Note: the PDK is modified. The flow below ran on IHP SG13G2 with a modified .lib file, in which the cells' delays, pin capacitances and power were randomly rescaled. The results are therefore not those of the original IHP SG13G2. The other PDK files (.lef, .gds, wire RC) are unchanged.

## src/rtl/srio_pkg.sv

```systemverilog
// Shared SRIO logical-layer definitions: NWRITE type codes, HELLO header
// field positions and the initiator state encoding.
package srio_pkg;

    localparam logic [3:0] FTYPE_NWRITE = 4'h5;
    localparam logic [3:0] TTYPE_NWRITE = 4'h4;

    localparam int HDR_TID_LSB   = 56;
    localparam int HDR_FTYPE_LSB = 52;
    localparam int HDR_TTYPE_LSB = 48;
    localparam int HDR_PRIO_LSB  = 45;
    localparam int HDR_CRF_BIT   = 44;
    localparam int HDR_SIZE_LSB  = 36;
    localparam int HDR_ADDR_LSB  = 0;

    typedef enum logic [2:0] {
        IDLE,
        HDR,
        DATA,
        DRAIN,
        DONE
    } state_t;

endpackage

```

## src/rtl/srio_hello_hdr.sv

```systemverilog
// Combinational HELLO-format header packer shared by the request initiators.
module srio_hello_hdr
    import srio_pkg::*;
(
    input  logic [7:0]  tid,
    input  logic [3:0]  ftype,
    input  logic [3:0]  ttype,
    input  logic [1:0]  prio,
    input  logic        crf,
    input  logic [7:0]  size,
    input  logic [33:0] addr,
    output logic [63:0] hdr
);

    // Unlisted bits ([47] and [35:34]) stay zero.
    always_comb begin
        hdr = '0;
        hdr[HDR_TID_LSB   +: 8]  = tid;
        hdr[HDR_FTYPE_LSB +: 4]  = ftype;
        hdr[HDR_TTYPE_LSB +: 4]  = ttype;
        hdr[HDR_PRIO_LSB  +: 2]  = prio;
        hdr[HDR_CRF_BIT]         = crf;
        hdr[HDR_SIZE_LSB  +: 8]  = size;
        hdr[HDR_ADDR_LSB  +: 34] = addr;
    end

endmodule

```

## src/rtl/srio_nwr_packetizer.sv

```systemverilog
// Splits a user NWRITE stream into HELLO NWRITE packets of at most
// MAX_PAYLOAD bytes on the ireq AXI-Stream port, one header beat per packet.
module srio_nwr_packetizer
    import srio_pkg::*;
#(
    parameter int          MAX_PAYLOAD = 256,
    parameter logic [1:0]  PRIO        = 2'd1,
    parameter logic        CRF         = 1'b0,
    parameter logic [15:0] SRC_ID      = 16'h0000,
    parameter logic [15:0] DEST_ID     = 16'h0000
) (
    input  logic        log_clk,
    input  logic        log_rst_n,
    input  logic        link_ok_i,
    output logic        nwr_ready_o,
    output logic        nwr_busy_o,
    output logic        nwr_done_o,
    output logic        nwr_err_o,
    input  logic [33:0] user_addr_i,
    input  logic [19:0] user_tsize_i,
    input  logic [63:0] user_tdata_i,
    input  logic [7:0]  user_tkeep_i,
    input  logic        user_tfirst_i,
    input  logic        user_tvalid_i,
    input  logic        user_tlast_i,
    output logic        user_tready_o,
    output logic [63:0] ireq_tdata_o,
    output logic [7:0]  ireq_tkeep_o,
    output logic        ireq_tlast_o,
    output logic [31:0] ireq_tuser_o,
    output logic        ireq_tvalid_o,
    input  logic        ireq_tready_i
);

    state_t state, next_state;

    logic [33:0] addr;
    logic [20:0] rem;
    logic [7:0]  tid;
    logic [5:0]  beat_cnt;
    logic        err;

    logic [8:0]  pkt_bytes;
    logic [5:0]  pkt_beats;
    logic [7:0]  hdr_size;
    logic [63:0] hdr;
    logic        start;
    logic        xfer;
    logic        pkt_end;
    logic        final_pkt;
    logic        last_out;
    logic        pkt_done;

    assign pkt_bytes = (rem > 21'(MAX_PAYLOAD)) ? 9'(MAX_PAYLOAD) : rem[8:0];
    assign pkt_beats = 6'((pkt_bytes + 9'd7) >> 3);
    assign hdr_size  = 8'(pkt_bytes - 9'd1);

    assign start     = user_tvalid_i && user_tfirst_i && link_ok_i;
    assign xfer      = user_tvalid_i && ireq_tready_i;
    assign pkt_end   = (beat_cnt == pkt_beats - 6'd1);
    // The transfer is exhausted only when this packet carries every remaining byte.
    assign final_pkt = pkt_end && (rem == 21'(pkt_bytes));
    assign last_out  = pkt_end || user_tlast_i;
    assign pkt_done  = (state == DATA) && xfer && last_out;

    srio_hello_hdr u_hdr (
        .tid   (tid),
        .ftype (FTYPE_NWRITE),
        .ttype (TTYPE_NWRITE),
        .prio  (PRIO),
        .crf   (CRF),
        .size  (hdr_size),
        .addr  (addr),
        .hdr   (hdr)
    );

    always_ff @(posedge log_clk or negedge log_rst_n) begin
        if (!log_rst_n) begin
            state <= IDLE;
        end else begin
            state <= next_state;
        end
    end

    always_comb begin
        next_state = state;
        case (state)
            IDLE:    if (start) next_state = HDR;
            HDR:     if (ireq_tready_i) next_state = DATA;
            DATA: begin
                if (pkt_done) begin
                    if (user_tlast_i) begin
                        next_state = DONE;
                    end else if (final_pkt) begin
                        next_state = DRAIN;
                    end else begin
                        next_state = HDR;
                    end
                end
            end
            DRAIN:   if (user_tvalid_i && user_tlast_i) next_state = DONE;
            DONE:    next_state = IDLE;
            default: next_state = IDLE;
        endcase
    end

    // A length/tlast disagreement is flagged for exactly one cycle after the closing beat.
    always_ff @(posedge log_clk or negedge log_rst_n) begin
        if (!log_rst_n) begin
            addr     <= '0;
            rem      <= '0;
            tid      <= '0;
            beat_cnt <= '0;
            err      <= 1'b0;
        end else begin
            err <= pkt_done && (user_tlast_i != final_pkt);
            if (state == IDLE && start) begin
                addr     <= user_addr_i;
                rem      <= {1'b0, user_tsize_i} + 21'd1;
                beat_cnt <= '0;
            end else if (state == DATA && xfer) begin
                if (last_out) begin
                    rem      <= rem - 21'(pkt_bytes);
                    addr     <= addr + 34'(pkt_bytes);
                    tid      <= tid + 8'd1;
                    beat_cnt <= '0;
                end else begin
                    beat_cnt <= beat_cnt + 6'd1;
                end
            end
        end
    end

    always_comb begin
        nwr_ready_o   = 1'b0;
        nwr_busy_o    = 1'b0;
        nwr_done_o    = 1'b0;
        user_tready_o = 1'b0;
        ireq_tdata_o  = '0;
        ireq_tkeep_o  = '0;
        ireq_tlast_o  = 1'b0;
        ireq_tuser_o  = '0;
        ireq_tvalid_o = 1'b0;
        case (state)
            IDLE: nwr_ready_o = link_ok_i;
            HDR: begin
                nwr_busy_o    = 1'b1;
                ireq_tvalid_o = 1'b1;
                ireq_tdata_o  = hdr;
                ireq_tkeep_o  = 8'hff;
                ireq_tuser_o  = {SRC_ID, DEST_ID};
            end
            DATA: begin
                nwr_busy_o    = 1'b1;
                ireq_tvalid_o = user_tvalid_i;
                user_tready_o = ireq_tready_i;
                ireq_tdata_o  = user_tdata_i;
                ireq_tkeep_o  = user_tkeep_i;
                ireq_tlast_o  = last_out;
            end
            DRAIN: begin
                nwr_busy_o    = 1'b1;
                user_tready_o = 1'b1;
            end
            DONE:    nwr_done_o = 1'b1;
            default: ;
        endcase
    end

    assign nwr_err_o = err;

endmodule

```

## config.mk

```make
export PLATFORM = ihp-sg13g2
export DESIGN_NAME = srio_nwr_packetizer
export DESIGN_NICKNAME = d
export VERILOG_FILES = /design/src/rtl/srio_pkg.sv /design/src/rtl/srio_hello_hdr.sv /design/src/rtl/srio_nwr_packetizer.sv
export SDC_FILE = /design/constraint.sdc
export NUM_CORES = 1
export LEC_CHECK = 0
export BUFFER_PORTS_ARGS = -buffer_cell sg13g2_buf_4
export CAP_MARGIN = 20
export CORE_MARGIN = 24
export CORE_UTILIZATION = 57
export DETAILED_ROUTE_END_ITERATION = 7
export HOLD_SLACK_MARGIN = 0.02
export LIB_FILES = /design/modified/sg13g2_stdcell_typ_1p20V_25C.lib
export PLACE_DENSITY = 0.91
export SYNTH_ARGS = -nofsm -noshare
export SYNTH_HDL_FRONTEND = slang
export SYNTH_SLANG_ARGS = --single-unit
export TNS_END_PERCENT = 5
```

## constraint.sdc

```tcl
create_clock -name log_clk -period 7.5 [get_ports log_clk]
set_clock_uncertainty 0.05 [all_clocks]
set_input_delay 1.5 -clock log_clk [delete_from_list [all_inputs] [get_ports log_clk]]
set_output_delay 1.5 -clock log_clk [all_outputs]
set_load 0.02 [all_outputs]
```

## ihp-sg13g2_excerpts/config.mk

```make
# Excerpt of ihp-sg13g2/config.mk
# The design's config.mk overrides what is set with ?=.
export DONT_USE_CELLS += \
sg13g2_lgcp_1 \
sg13g2_sighold \
sg13g2_slgcp_1 \
sg13g2_dfrbp_2
export IO_PLACER_V ?= Metal2
export IO_PLACER_H ?= Metal3
export CORE_MARGIN ?= 17.5
export PLACE_DENSITY ?= 0.65
export MIN_ROUTING_LAYER    ?= Metal2
export MAX_ROUTING_LAYER    ?= Metal5
```

## ihp-sg13g2_excerpts/tech.lef

```lef
# Excerpt of ihp-sg13g2/lef/sg13g2_tech.lef
LAYER Metal2
  TYPE ROUTING ;
  DIRECTION VERTICAL ;
  PITCH 0.48 ;
  WIDTH 0.20 ;
END Metal2
LAYER Metal3
  TYPE ROUTING ;
  DIRECTION HORIZONTAL ;
  PITCH 0.42 ;
  WIDTH 0.20 ;
END Metal3
LAYER Metal4
  TYPE ROUTING ;
  DIRECTION VERTICAL ;
  PITCH 0.48 ;
  WIDTH 0.20 ;
END Metal4
LAYER Metal5
  TYPE ROUTING ;
  DIRECTION HORIZONTAL ;
  PITCH 0.42 ;
  WIDTH 0.20 ;
END Metal5
# Excerpt of ihp-sg13g2/lef/sg13g2_stdcell.lef
SITE CoreSite
  CLASS CORE ;
  SIZE 0.48 BY 3.78 ;
END CoreSite
```

## ihp-sg13g2_excerpts/setRC.tcl

```tcl
# Excerpt of ihp-sg13g2/setRC.tcl
# Resistance in kohm and capacitance in pF, per um of wire. Final timing uses extracted values instead.
set_layer_rc -layer Metal2 -resistance 2.53519E-03 -capacitance 1.69121E-04
set_layer_rc -layer Metal3 -resistance 1.54329E-03 -capacitance 1.82832E-04
set_layer_rc -layer Metal4 -resistance 6.31424E-04 -capacitance 1.66454E-04
set_layer_rc -layer Metal5 -resistance 6.84051E-04 -capacitance 8.57431E-05
set_wire_rc -signal -resistance 2.07259E-03 -capacitance 1.73072E-04
set_wire_rc -clock -resistance 2.48603E-03 -capacitance 1.44812E-04
```

## ihp-sg13g2_excerpts/modified/cells.lib

```liberty
/* modified .lib (not the original values) */
/* Excerpt of the modified library that the flow read. It holds, for a selection of cell families,
   the type with the most total area after synthesis of the first run. It also covers part of the
   worst setup path after synthesis of the first run. Some of that path's arcs have their delay
   table, with only the index points near the path's slews and loads. Where several tables fit an
   arc's edges, the slowest sets its delay; tables that set no delay on this path are left out.
   Further tables are examples, with their first few index points only. Everything else is left out.
   */
/* /design/modified/sg13g2_stdcell_typ_1p20V_25C.lib (modified) */
library (sg13g2_stdcell_typ_1p20V_25C) {
  delay_model : table_lookup;
  capacitive_load_unit (1,pf);
  leakage_power_unit : "1pW";
  time_unit : "1ns";
  voltage_unit : "1V";
  nom_voltage : 1.2;
  power_lut_template (POWER_7x7ds1) {
    variable_1 : input_transition_time;
    variable_2 : total_output_net_capacitance;
  }
  lu_table_template (TIMING_DELAY_7x7ds1) {
    variable_1 : input_net_transition;
    variable_2 : total_output_net_capacitance;
  }
  power_lut_template (passive_POWER_7x1ds1) {
    variable_1 : input_transition_time;
  }
  cell (sg13g2_a22oi_1) {
    area : 10.8486;
    cell_leakage_power : 99.9828;
    pin (Y) {
      direction : "output";
      function : "!((A1*A2)+(B1*B2))";
      max_capacitance : 0.3;
      timing () {
        related_pin : "A1";
        timing_sense : negative_unate;
        timing_type : combinational;
        cell_rise (TIMING_DELAY_7x7ds1) {
          index_1 ("0.0186, 0.0966, 0.174");
          index_2 ("0.001, 0.0234");
          values ( \
            "0.0578606, 0.198539", \
            "0.08777, 0.234176", \
            "0.105556, 0.26384" \
          );
        }
      }
      internal_power () {
        related_pin : "B2";
        rise_power (POWER_7x7ds1) {
          index_1 ("0.0186, 0.0966");
          index_2 ("0.001, 0.0234, 0.039");
          values ( \
            "0.00323952, 0.00354542, 0.00353065", \
            "0.002908, 0.00326234, 0.00333798" \
          );
        }
      }
    }
    pin (A1) {
      direction : "input";
      capacitance : 0.00332086;
    }
    pin (A2) {
      direction : "input";
      capacitance : 0.00331239;
    }
    pin (B1) {
      direction : "input";
      capacitance : 0.00325052;
    }
    pin (B2) {
      direction : "input";
      capacitance : 0.00322647;
    }
  }
  cell (sg13g2_and2_1) {
    area : 9.072;
    cell_leakage_power : 137.61;
    pin (X) {
      direction : "output";
      function : "(A*B)";
      max_capacitance : 0.3;
    }
    pin (A) {
      direction : "input";
      capacitance : 0.00203405;
    }
    pin (B) {
      direction : "input";
      capacitance : 0.0020289;
    }
  }
  cell (sg13g2_and4_1) {
    area : 14.5152;
    pin (X) {
      direction : "output";
      function : "(A*B*C*D)";
      max_capacitance : 0.3;
      timing () {
        related_pin : "D";
        timing_sense : positive_unate;
        timing_type : combinational;
        cell_rise (TIMING_DELAY_7x7ds1) {
          index_1 ("0.6408, 1.263");
          index_2 ("0.001, 0.0234, 0.039");
          values ( \
            "0.317549, 0.426827, 0.483184", \
            "0.390952, 0.516236, 0.574108" \
          );
        }
      }
    }
    pin (A) {
      direction : "input";
      capacitance : 0.00189582;
    }
    pin (B) {
      direction : "input";
      capacitance : 0.00199663;
    }
    pin (C) {
      direction : "input";
      capacitance : 0.00199295;
    }
    pin (D) {
      direction : "input";
      capacitance : 0.00199932;
    }
  }
  cell (sg13g2_buf_1) {
    area : 7.2576;
    cell_leakage_power : 155.547;
    pin (X) {
      direction : "output";
      function : "A";
      max_capacitance : 0.3;
      timing () {
        related_pin : "A";
        timing_sense : positive_unate;
        timing_type : combinational;
        cell_rise (TIMING_DELAY_7x7ds1) {
          index_1 ("0.0186, 0.0966");
          index_2 ("0.001, 0.0234");
          values ( \
            "0.0715693, 0.166054", \
            "0.119483, 0.214888" \
          );
        }
      }
      internal_power () {
        related_pin : "A";
        rise_power (POWER_7x7ds1) {
          index_1 ("0.0186, 0.0966");
          index_2 ("0.001, 0.0234, 0.039");
          values ( \
            "0.00600014, 0.00643064, 0.00641958", \
            "0.0057152, 0.00606807, 0.00614871" \
          );
        }
      }
    }
    pin (A) {
      direction : "input";
      capacitance : 0.00239919;
    }
  }
  cell (sg13g2_dfrbpq_1) {
    area : 48.9888;
    cell_leakage_power : 678.986;
    pin (Q) {
      direction : "output";
      function : "IQ";
      max_capacitance : 0.3;
      timing () {
        related_pin : "CLK";
        timing_sense : non_unate;
        timing_type : rising_edge;
        cell_rise (TIMING_DELAY_7x7ds1) {
          index_1 ("0.0186, 0.0966, 0.174");
          index_2 ("0.001, 0.0234, 0.039");
          values ( \
            "0.292303, 0.41431, 0.495311", \
            "0.362561, 0.485643, 0.566861", \
            "0.410562, 0.533417, 0.614615" \
          );
        }
      }
    }
    pin (CLK) {
      direction : "input";
      capacitance : 0.00235423;
      internal_power () {
        rise_power (passive_POWER_7x1ds1) {
          index_1 ("0.0186, 0.0966");
          values ( \
            "0.0164597, 0.0158841" \
          );
        }
      }
    }
    pin (D) {
      direction : "input";
      capacitance : 0.00120668;
    }
    pin (RESET_B) {
      direction : "input";
      capacitance : 0.00432366;
    }
    ff (IQ,IQN) {
      clear : "RESET_B'";
      clocked_on : "CLK";
      next_state : "D";
    }
  }
  cell (sg13g2_inv_1) {
    area : 5.4432;
    cell_leakage_power : 67.4134;
    pin (Y) {
      direction : "output";
      function : "!(A)";
      max_capacitance : 0.3;
      timing () {
        related_pin : "A";
        timing_sense : negative_unate;
        timing_type : combinational;
        cell_rise (TIMING_DELAY_7x7ds1) {
          index_1 ("0.0186, 0.0966, 0.174");
          index_2 ("0.001, 0.0234, 0.039");
          values ( \
            "0.0353713, 0.146023, 0.220396", \
            "0.0685134, 0.219092, 0.296428", \
            "0.08507, 0.276972, 0.363328" \
          );
        }
      }
    }
    pin (A) {
      direction : "input";
      capacitance : 0.00255203;
    }
  }
  cell (sg13g2_mux2_1) {
    area : 18.144;
    cell_leakage_power : 189.681;
    pin (X) {
      direction : "output";
      function : "(!S*A0)+(S*A1)";
      max_capacitance : 0.3;
      timing () {
        related_pin : "A0";
        timing_sense : positive_unate;
        timing_type : combinational;
        cell_rise (TIMING_DELAY_7x7ds1) {
          index_1 ("0.0186, 0.0966, 0.174");
          index_2 ("0.001, 0.0234, 0.039");
          values ( \
            "0.129086, 0.244473, 0.317002", \
            "0.187112, 0.303043, 0.375729", \
            "0.226598, 0.343989, 0.416909" \
          );
        }
      }
    }
    pin (A0) {
      direction : "input";
      capacitance : 0.00325324;
    }
    pin (A1) {
      direction : "input";
      capacitance : 0.00337499;
    }
    pin (S) {
      direction : "input";
      capacitance : 0.00590886;
    }
  }
  cell (sg13g2_nand2_1) {
    area : 7.2576;
    cell_leakage_power : 82.8705;
    pin (Y) {
      direction : "output";
      function : "!(A*B)";
      max_capacitance : 0.3;
      timing () {
        related_pin : "B";
        timing_sense : negative_unate;
        timing_type : combinational;
        cell_rise (TIMING_DELAY_7x7ds1) {
          index_1 ("0.0186, 0.0966");
          index_2 ("0.001, 0.0234, 0.039");
          values ( \
            "0.0368059, 0.125429, 0.185615", \
            "0.0726089, 0.185527, 0.247438" \
          );
        }
      }
    }
    pin (A) {
      direction : "input";
      capacitance : 0.0032611;
    }
    pin (B) {
      direction : "input";
      capacitance : 0.00336528;
    }
  }
  cell (sg13g2_nor2_1) {
    area : 7.2576;
    cell_leakage_power : 73.8019;
    pin (Y) {
      direction : "output";
      function : "!(A+B)";
      max_capacitance : 0.3;
    }
    pin (A) {
      direction : "input";
      capacitance : 0.00291905;
    }
    pin (B) {
      direction : "input";
      capacitance : 0.0028023;
    }
  }
  cell (sg13g2_nor4_1) {
    area : 10.8864;
    pin (Y) {
      direction : "output";
      function : "!(A+B+C+D)";
      max_capacitance : 0.3;
      timing () {
        related_pin : "C";
        timing_sense : negative_unate;
        timing_type : combinational;
        cell_rise (TIMING_DELAY_7x7ds1) {
          index_1 ("0.0966, 0.174, 0.3294");
          index_2 ("0.001, 0.0234");
          values ( \
            "0.246779, 0.792486", \
            "0.28125, 0.842182", \
            "0.331424, 0.942413" \
          );
        }
      }
    }
    pin (A) {
      direction : "input";
      capacitance : 0.00286728;
    }
    pin (B) {
      direction : "input";
      capacitance : 0.00288288;
    }
    pin (C) {
      direction : "input";
      capacitance : 0.00285344;
    }
    pin (D) {
      direction : "input";
      capacitance : 0.00271929;
    }
  }
  cell (sg13g2_o21ai_1) {
    area : 9.072;
    cell_leakage_power : 86.1152;
    pin (Y) {
      direction : "output";
      function : "!((A1+A2)*B1)";
      max_capacitance : 0.3;
      timing () {
        related_pin : "A1";
        timing_sense : negative_unate;
        timing_type : combinational;
        cell_rise (TIMING_DELAY_7x7ds1) {
          index_1 ("0.0186, 0.0966, 0.174");
          index_2 ("0.001, 0.0234");
          values ( \
            "0.0862255, 0.288479", \
            "0.122999, 0.330281", \
            "0.14691, 0.366057" \
          );
        }
      }
    }
    pin (A1) {
      direction : "input";
      capacitance : 0.00286582;
    }
    pin (A2) {
      direction : "input";
      capacitance : 0.00283951;
    }
    pin (B1) {
      direction : "input";
      capacitance : 0.00272819;
    }
  }
  cell (sg13g2_or2_1) {
    area : 9.072;
    cell_leakage_power : 112.597;
    pin (X) {
      direction : "output";
      function : "(A+B)";
      max_capacitance : 0.3;
      timing () {
        related_pin : "A";
        timing_sense : positive_unate;
        timing_type : combinational;
        cell_rise (TIMING_DELAY_7x7ds1) {
          index_1 ("0.0186, 0.0966, 0.174");
          index_2 ("0.001, 0.0234");
          values ( \
            "0.113861, 0.247129", \
            "0.188931, 0.323257", \
            "0.237344, 0.373425" \
          );
        }
      }
    }
    pin (A) {
      direction : "input";
      capacitance : 0.00237;
    }
    pin (B) {
      direction : "input";
      capacitance : 0.00220524;
    }
  }
  cell (sg13g2_tielo) {
    area : 7.2576;
    cell_leakage_power : 39.9151;
    pin (L_LO) {
      direction : "output";
      function : "0";
    }
  }
  cell (sg13g2_xnor2_1) {
    area : 14.5152;
    cell_leakage_power : 280.464;
    pin (Y) {
      direction : "output";
      function : "!(A^B)";
      max_capacitance : 0.3;
      timing () {
        related_pin : "B";
        timing_sense : positive_unate;
        timing_type : combinational;
        when : "A";
        cell_fall (TIMING_DELAY_7x7ds1) {
          index_1 ("0.174, 0.3294");
          index_2 ("0.001, 0.0234");
          values ( \
            "0.192112, 0.338135", \
            "0.238015, 0.388102" \
          );
        }
      }
    }
    pin (A) {
      direction : "input";
      capacitance : 0.00663371;
    }
    pin (B) {
      direction : "input";
      capacitance : 0.00600421;
    }
  }
}
```

(results with the modified .lib)
-- The excerpt's cells in the synthesized netlist of the first run
- instances and area (cell ; number ; total area (µm²)):
    dfrbpq_1 ; 73 ; 3576.2
    buf_1 ; 110 ; 798.3
    a22oi_1 ; 62 ; 672.6
    xnor2_1 ; 41 ; 595.1
    o21ai_1 ; 61 ; 553.4
    nand2_1 ; 69 ; 500.8
    nor2_1 ; 54 ; 391.9
    inv_1 ; 67 ; 364.7
    and2_1 ; 39 ; 353.8
    mux2_1 ; 13 ; 235.9
    nor4_1 ; 19 ; 206.8
    or2_1 ; 16 ; 145.2
    and4_1 ; 6 ; 87.1
    tielo ; 1 ; 7.3
    types not in the excerpt (21) ; 275 ; 2950.2
    total ; 906 ; 11439.3

-- Slew, load and delay along the worst setup path after synthesis of the first run
Ideal clock, no wire load.
- path kind: input -> register
- input arrival: 1.5000 ns
- arcs (cell ; timing arc ; edge in and out ; input slew (ns) ; fanout ; load (pF) ; arc delay (ns)):
    nand3_1 ; C -> Y ; rise -> fall ; 0.0000 ; 2 ; 0.0112 ; 0.1559
    nor2_2 ; B -> Y ; fall -> rise ; 0.1581 ; 4 ; 0.0166 ; 0.2568
    nand4_1 ; D -> Y ; rise -> fall ; 0.2174 ; 3 ; 0.0116 ; 0.3110
    nor4_1 ; C -> Y ; fall -> rise ; 0.2365 ; 4 ; 0.0151 ; 0.6665
    and4_1 ; D -> X ; rise -> rise ; 0.6522 ; 1 ; 0.0024 ; 0.3259
    buf_1 ; A -> X ; rise -> rise ; 0.0544 ; 4 ; 0.0167 ; 0.1600
    nand4_1 ; D -> Y ; rise -> fall ; 0.1117 ; 2 ; 0.0084 ; 0.2393
    xnor2_1 ; B -> Y ; fall -> fall ; 0.1818 ; 1 ; 0.0032 ; 0.2090
    nand2_1 ; B -> Y ; fall -> rise ; 0.0754 ; 1 ; 0.0035 ; 0.0748
    nand3_1 ; C -> Y ; rise -> fall ; 0.0686 ; 1 ; 0.0012 ; 0.1042
- arrival: 4.0034 ns
- data required time: 7.1994 ns
- path slack: 3.1960 ns

(results with the modified .lib)
==> reports/metrics.yaml, run 1 <==
cpPeakStageDelay_ns: 0.64
period_share_pct: 74.19
layout_min_cycle_time_ns: 5.564
avgSynthCellArea_um2: 12.63
synth_seq_cells: 73
yosys_warnings: 1
worstPathMaxFanout: 8
fillerInstances: 845
final_area_um2: 15150
end_kind: "primary output"
place.port_buffers: 211
drt_first_iter_violations: 464
syn_to_final_growth_pct: 32.38
cts_tree: "built"
nNetsFinal: 1259
finalWirelength_mm: 31.77
drv_slew: 0
wl_per_cell_um: 28.09
multi_input_area_um2: 6528
synth_cell_types: 35
dp_hpwl_mm: 25.70
tap_cells: 0
ff_latch_area_um2: 3576
drv_fanout: 1
grt_pass1_wl_mm: 48.57
die_w_um: 189.7
layout_setup_ws_ns: 1.936
synthTopCellsByArea: "dfrbpq_1 31%, buf_1 7.0%, a22oi_1 5.9%"
slew_headroom_pct: 68.62
status: "finished, violations left"
cts_max_path_buffers: 2
syn_inst: 906
overflow: 0
critPathSlowestCell: "nor4_2"
start_kind: "flip-flop"
final-instance-count-excl-fill: 1131
routed-wl-metal4_mm: 1.581
wl_metal3_mm: 14.59
hold_viol_final: 0
ios: 244
setup_viol: 0
r2r_slack_ns: 2.18
cts_hold_buf: 0
postCtsSetupBuffers: 0
dpl.cell_count: 1107
initial_core_util_pct: 59.38
timing.critical_path.buf_inv: 2
rows: 36
violations: "fanout limit"
yosys.area.top_type: "dfrbpq_1"
ant_nets: 0
place.gp.congestion: 0.6318
tightestPinTransition_ns: 0.7868
cp_top_family: "simple AND/OR/NAND/NOR gates"
grt_max_degree: 17
vias: 7161
htreeDepth: 4
critical_path_class: "flip-flop to primary output"
rsz0062_at_grt: "false"
clkTransAtPathRegs_ns: 0.04
die_h_um: 189.7
drc_errors: 0
path_cells: "nor4_2 -> nand4_1 -> buf_1 -> or2_1 -> a21o_1 -> a221oi_1 -> nand4_1 -> nand2b_1 -> and2_1 -> buf_4"
cp.arrival_ns: 4.01
max_cap_viol_count: 0
leakagePower_uw: 0.3802
core_region_area_um2: 19270
cts-root-buf: "buf_8"
hp-class: "flip-flop to flip-flop"
grt_pass1_vias: 7121
grt.total_usage_pct: 11.56
firstDrtPassIters: 5
post_cts_resized: 0
preCtsSetupSlack_ns: 2.521
max_clock_freq_ghz: 0.1797
place_area_um2: 14360
yosysSeqAreaShare_pct: 31.26
power_density_nw_per_um2: 181.6
wl_metal2_mm: 15.56
clkSinkCount: 73
num_antenna_cells: 0
dieArea_um2: 35980
synth_top_area_share_pct: 31.26
tns_ns: 0
insertion_delay_ns: 0.45
via_per_inst: 6.332
top_layer_used: "Metal5"
syn_area_um2: 11440
drive_gt1_share_pct: 21.04
cts_buffers: 17
antenna_found_initial: 0
crit_top_cell: "nand4_1"
max-vdd-ir-drop_mv: 5.453
power_uw: 2750
worst_ep_required_time_ns: 5.95
## cells in the mapped netlist (all sizes together)
cell and number:
nor4 20, nand2b 13, nand3b 14, nand3 48, and4 6, inv 67, nor2 58, o21ai 61
nand4 22, buf 123, or4 2, tielo 1, a21oi 57, xnor2 41, xor2 10, a22oi 62
and2 39, nor3 36, nor2b 7, a21o 21, dfrbpq 73, nand2 70, and3 5, or3 4
a221oi 17, or2 16, mux2 13
## registers in the layout, summed over array words and instances (netlist names)
signal / flops
beat_cnt: 6
addr: 34
state: 3
nwr_err_o: 1
rem: 21
tid: 8
## cell type report
class | count | area share (%)
inverters | 67 | 2.408
repair buffers | 293 | 24.15
clock inverters | 7 | 0.2516
clock buffers | 17 | 4.947
tie cells | 32 | 1.533
flip-flops and latches | 73 | 23.61
multi-input cells | 642 | 43.10
## placed cells by master, fill, tap and decap left out, drive strengths merged, types with 14 or more instances in the layout
cell type and n:
nor2 58, o21ai 61, nor4 20, nor3 36, dfrbpq 73, nand3b 14
nand3 48, buf 310, inv 74, nand2 70, xnor2 41, a21oi 57
or2 16, nand4 22, tielo 32, a221oi 17, a22oi 62, a21o 21
and2 39
## power breakdown
group / internal [µW] / total (µW) / switching, µW
registers: 1050 / 1170 / 121
logic: 495 / 1100 / 603
clock network: 343 / 478 / 135
## kinds of logic (layout without fill, tap and decap cells)
| logic type | count (synthesis) | after routing | share of synthesized area, % |
|---|---|---|---|
| and+or+nand+nor | 360 | 360 | 28.74 |
| AOI/OAI and AO/OA | 218 | 218 | 19.77 |
| buffers and inverters | 190 | 384 | 11.63 |
| DFF | 73 | 73 | 31.26 |
| xor gates and xnor gates | 51 | 51 | 6.471 |
| muxes | 13 | 13 | 2.062 |
| other | 1 | 32 | 0.06344 |
## metrics by stage
stage | util, % | hold slack, ns
final | 78.61 | 0.5283
after CTS | 78.61 | 0.5336
after global placement | 74.52 | 0.4912
after floorplan | - | 0.4543
after global routing | 78.61 | 0.5616
after detailed placement | 74.52 | 0.4939
## worst register-to-register path: cells and delay by family, from the launching register on
family                    cells  stage delay, ns
xor gates and xnor gates      1            0.22
and+or+nand+nor               6            2.67
DFF                           1            0.44
buffers and inverters         4            1.25
AOI/OAI and AO/OA             2            0.40
## metal layers
layer | track usage [%] | vias to the layer above
Metal2 | 28.40 | 3281
Metal3 | 18.64 | 296
Metal5 | 0.03883 | -
Metal4 | 0.2343 | 6
Metal1 | - | 3578
## path summary, 6_finish.rpt
path | end | start | cells after the start
min in group asynchronous | rem[8] | log_rst_n | 1
min reg2reg | tid[4] | tid[4] | 1
min | tid[4] | tid[4] | 1
max in group asynchronous | tid[6] | log_rst_n | 5
max | ireq_tlast_o | rem[10] | 10
max reg2reg | tid[7] | rem[10] | 13
(Power assumes the default switching activity.)
==> run 2: changes to the inputs <==
--- a/config.mk
+++ b/config.mk
@@ -8,11 +8,11 @@
 export BUFFER_PORTS_ARGS = -buffer_cell sg13g2_buf_4
 export CAP_MARGIN = 20
 export CORE_MARGIN = 24
-export CORE_UTILIZATION = 57
+export CORE_UTILIZATION = 53
 export DETAILED_ROUTE_END_ITERATION = 7
 export HOLD_SLACK_MARGIN = 0.02
 export LIB_FILES = /design/modified/sg13g2_stdcell_typ_1p20V_25C.lib
-export PLACE_DENSITY = 0.91
+export PLACE_DENSITY = 0.86
 export SYNTH_ARGS = -nofsm -noshare
 export SYNTH_HDL_FRONTEND = slang
 export SYNTH_SLANG_ARGS = --single-unit
==> constraint.sdc (replaced) <==
create_clock -name log_clk -period 5.2 [get_ports log_clk]
set_clock_uncertainty 0.05 [all_clocks]
set_input_delay 1.04 -clock log_clk [delete_from_list [all_inputs] [get_ports log_clk]]
set_output_delay 1.04 -clock log_clk [all_outputs]
set_load 0.02 [all_outputs]
(results with the modified .lib)
==> reports/metrics.yaml, run 2 (synthesis results as in run 1) <==
place.port_buffers: 211  # unchanged
insertion_delay_ns: 0.46  # was 0.45 ns
vias: 7120  # was 7161
hp-class: "flip-flop to flip-flop"  # unchanged
max-vdd-ir-drop_mv: 5.728  # was 5.453 mV
top_register: "addr"  # unchanged
grt_pass1_vias: 6975  # was 7121
finalWirelength_mm: 31.95  # was 31.77 mm
post_cts_resized: 0  # unchanged
syn_to_final_growth_pct: 32.64  # was 32.38%
place_area_um2: 14390  # was 14360 µm²
period_share_pct: 94.90
preCtsSetupSlack_ns: 0.6812  # was 2.521 ns
critPathSlowestCell: "nor4_2"  # unchanged
via_per_inst: 6.273  # was 6.332
min_to: "tid[7]"  # was tid[4]
drive_gt1_share_pct: 20.97  # was 21.04%
leakagePower_uw: 0.4540  # was 0.3802 µW
status: "finished, violations left"  # unchanged
dieArea_um2: 38000  # was 35980 µm²
ios: 244  # unchanged
reg_top3: "addr: 34 flops, rem: 21 flops, tid: 8 flops"  # unchanged
pwr-share-seq_pct: 42.5  # was 42.7%
tightestPinTransition_ns: 0.7167  # was 0.7868 ns
cts-root-buf: "buf_8"  # unchanged
final_area_um2: 15180  # was 15150 µm²
drv_fanout: 1  # unchanged
cts_buffers: 17  # unchanged
die_h_um: 194.9  # was 189.7 µm
final_cell_mix: "211 x buf_4, 86 x buf_1, 74 x inv_1"  # was 211 x buf_4, 82 x buf_1, 74 x inv_1
htreeDepth: 4  # unchanged
overflow: 0  # unchanged
core_region_area_um2: 21100  # was 19270 µm²
final_util_pct: 71.93  # was 78.61%
grt_max_degree: 17  # unchanged
drc_errors: 0  # unchanged
antenna_found_initial: 0  # unchanged
nNetsFinal: 1263  # was 1259
die_w_um: 194.9  # was 189.7 µm
worstPathMaxFanout: 6  # was 8
hold_path_startpoint: "tid[7]"  # was tid[4]
place.gp.congestion: 0.6395  # was 0.6318
drv_slew: 0  # unchanged
path_cells: "nor4_2 -> nand4_1 -> or2_1 -> a21o_1 -> a221oi_1 -> nand4_1 -> nand2b_1 -> and2_1 -> buf_4"  # was nor4_2 -> nand4_1 -> buf_1 -> or2_1 -> a21o_1 -> a221oi_1 -> nand4_1 -> nand2b_1 -> and2_1 -> buf_4
layout_setup_ws_ns: 0.2651  # was 1.936 ns
cpPeakStageDelay_ns: 0.68  # was 0.64 ns
max_clock_freq_ghz: 0.2026
combPwrFrac_pct: 40.0  # was 39.9%
firstDrtPassIters: 5  # unchanged
clkPwrFrac_pct: 17.5  # was 17.4%
wl_per_cell_um: 28.15  # was 28.09 µm
r2r_end: "addr[32]"  # was tid[7]
end_kind: "primary output"  # unchanged
hold_viol_final: 0  # unchanged
setup_viol: 0  # unchanged
cts_tree: "built"  # unchanged
postCtsSetupBuffers: 0  # unchanged
clkSinkCount: 73  # unchanged
ant_nets: 0  # unchanged
layout_min_cycle_time_ns: 4.935
intPower_uw: 2729  # was 1891 µW
r2r_slack_ns: 0.52  # was 2.18 ns
power_density_nw_per_um2: 261.9  # was 181.6 nW/µm²
cts_hold_buf: 0  # unchanged
timing.critical_path.buf_inv: 1  # was 2
holdPathStages: 1  # unchanged
largest_register_ffs: 34  # unchanged
r2r-start: "rem[9]"  # was rem[10]
grt_pass1_wl_mm: 48.66  # was 48.57 mm
slew_headroom_pct: 71.42  # was 68.62%
p_sw_share_pct: 31.31  # was 31.21%
worst_ep_required_time_ns: 4.11  # was 5.95 ns
cts_max_path_buffers: 2  # unchanged
num_antenna_cells: 0  # unchanged
switchingPower_uw: 1244  # was 858.3 µW
max_cap_viol_count: 0  # unchanged
cp_top_family: "simple AND/OR/NAND/NOR gates"  # unchanged
tap_cells: 0  # unchanged
rr_worst_depth: 11  # was 13
drt_first_iter_violations: 583  # was 464
rows: 38  # was 36
grt.total_usage_pct: 10.97  # was 11.56%
startpoint: "rem[9]"  # was rem[10]
initial_core_util_pct: 54.23  # was 59.38%
tns_ns: 0  # unchanged
critical_path_class: "flip-flop to primary output"  # unchanged
violations: "fanout limit"  # unchanged
crit_top_cell: "nand4_1"  # unchanged
start_kind: "flip-flop"  # unchanged
cp.arrival_ns: 3.84  # was 4.01 ns
clkTransAtPathRegs_ns: 0.04  # about the same
rsz0062_at_grt: "false"  # unchanged
layout_commonest_cell: "buf_4"  # unchanged
dp_hpwl_mm: 25.96  # was 25.70 mm
==> run 2: cell types whose count changed in the layout (fill, tap and decap cells not counted), sizes merged <==
| cell | change |
|---|---|
| buf | +4 |
==> run 2: area by class of cell <==
class	instances	area, µm²
clock buffer	17	749.3
clock inverter	7	38.10
fill	1024	5922
inverter	67	364.7
multi-input combinational	642	6528
sequential	73	3576
tie	32	232.2
timing repair buffer	297	3687
==> run 2: worst max-delay path by stage <==
| stage | to | depth (start not counted) |
|---|---|---|
| global placement | addr[31] | 11 |
| global route | ireq_tlast_o | 9 |
| floorplan | rem[19] | 10 |
| finish | ireq_tlast_o | 9 |
| detailed placement | addr[32] | 11 |
| CTS | ireq_tlast_o | 9 |
==> run 2: routing by layer <==
metal   global-route usage [%]  part of all wire, %  wire length, µm
Metal5                       0                0.081               26
Metal2                   27.06                   48            15370
Metal3                   17.58                   46            14750
Metal4                  0.2766                  5.6             1802
==> run 2: power groups by stage <==
stage,clock network [µW],logic (µW),registers [µW]
after floorplan,0,1010,1600
after global placement,0,1530,1690
after detailed placement,0,1560,1700
after CTS,697,1580,1690
after global routing,721,1720,1710
final,695,1590,1690
==> run 2: through the flow <==
| stage | std cells | hold WS [ns] | power (µW) |
|---|---|---|---|
| 6_report | 1135 | 0.5021 | 3974 |
| 5_1_grt | 1135 | 0.5491 | 4154 |
| 4_1_cts | 1135 | 0.5083 | 3962 |
| 3_5_place_dp | 1111 | 0.4853 | 3261 |
| 3_3_place_gp | 1111 | 0.4910 | 3226 |
| 2_1_floorplan | 937 | 0.4543 | 2602 |
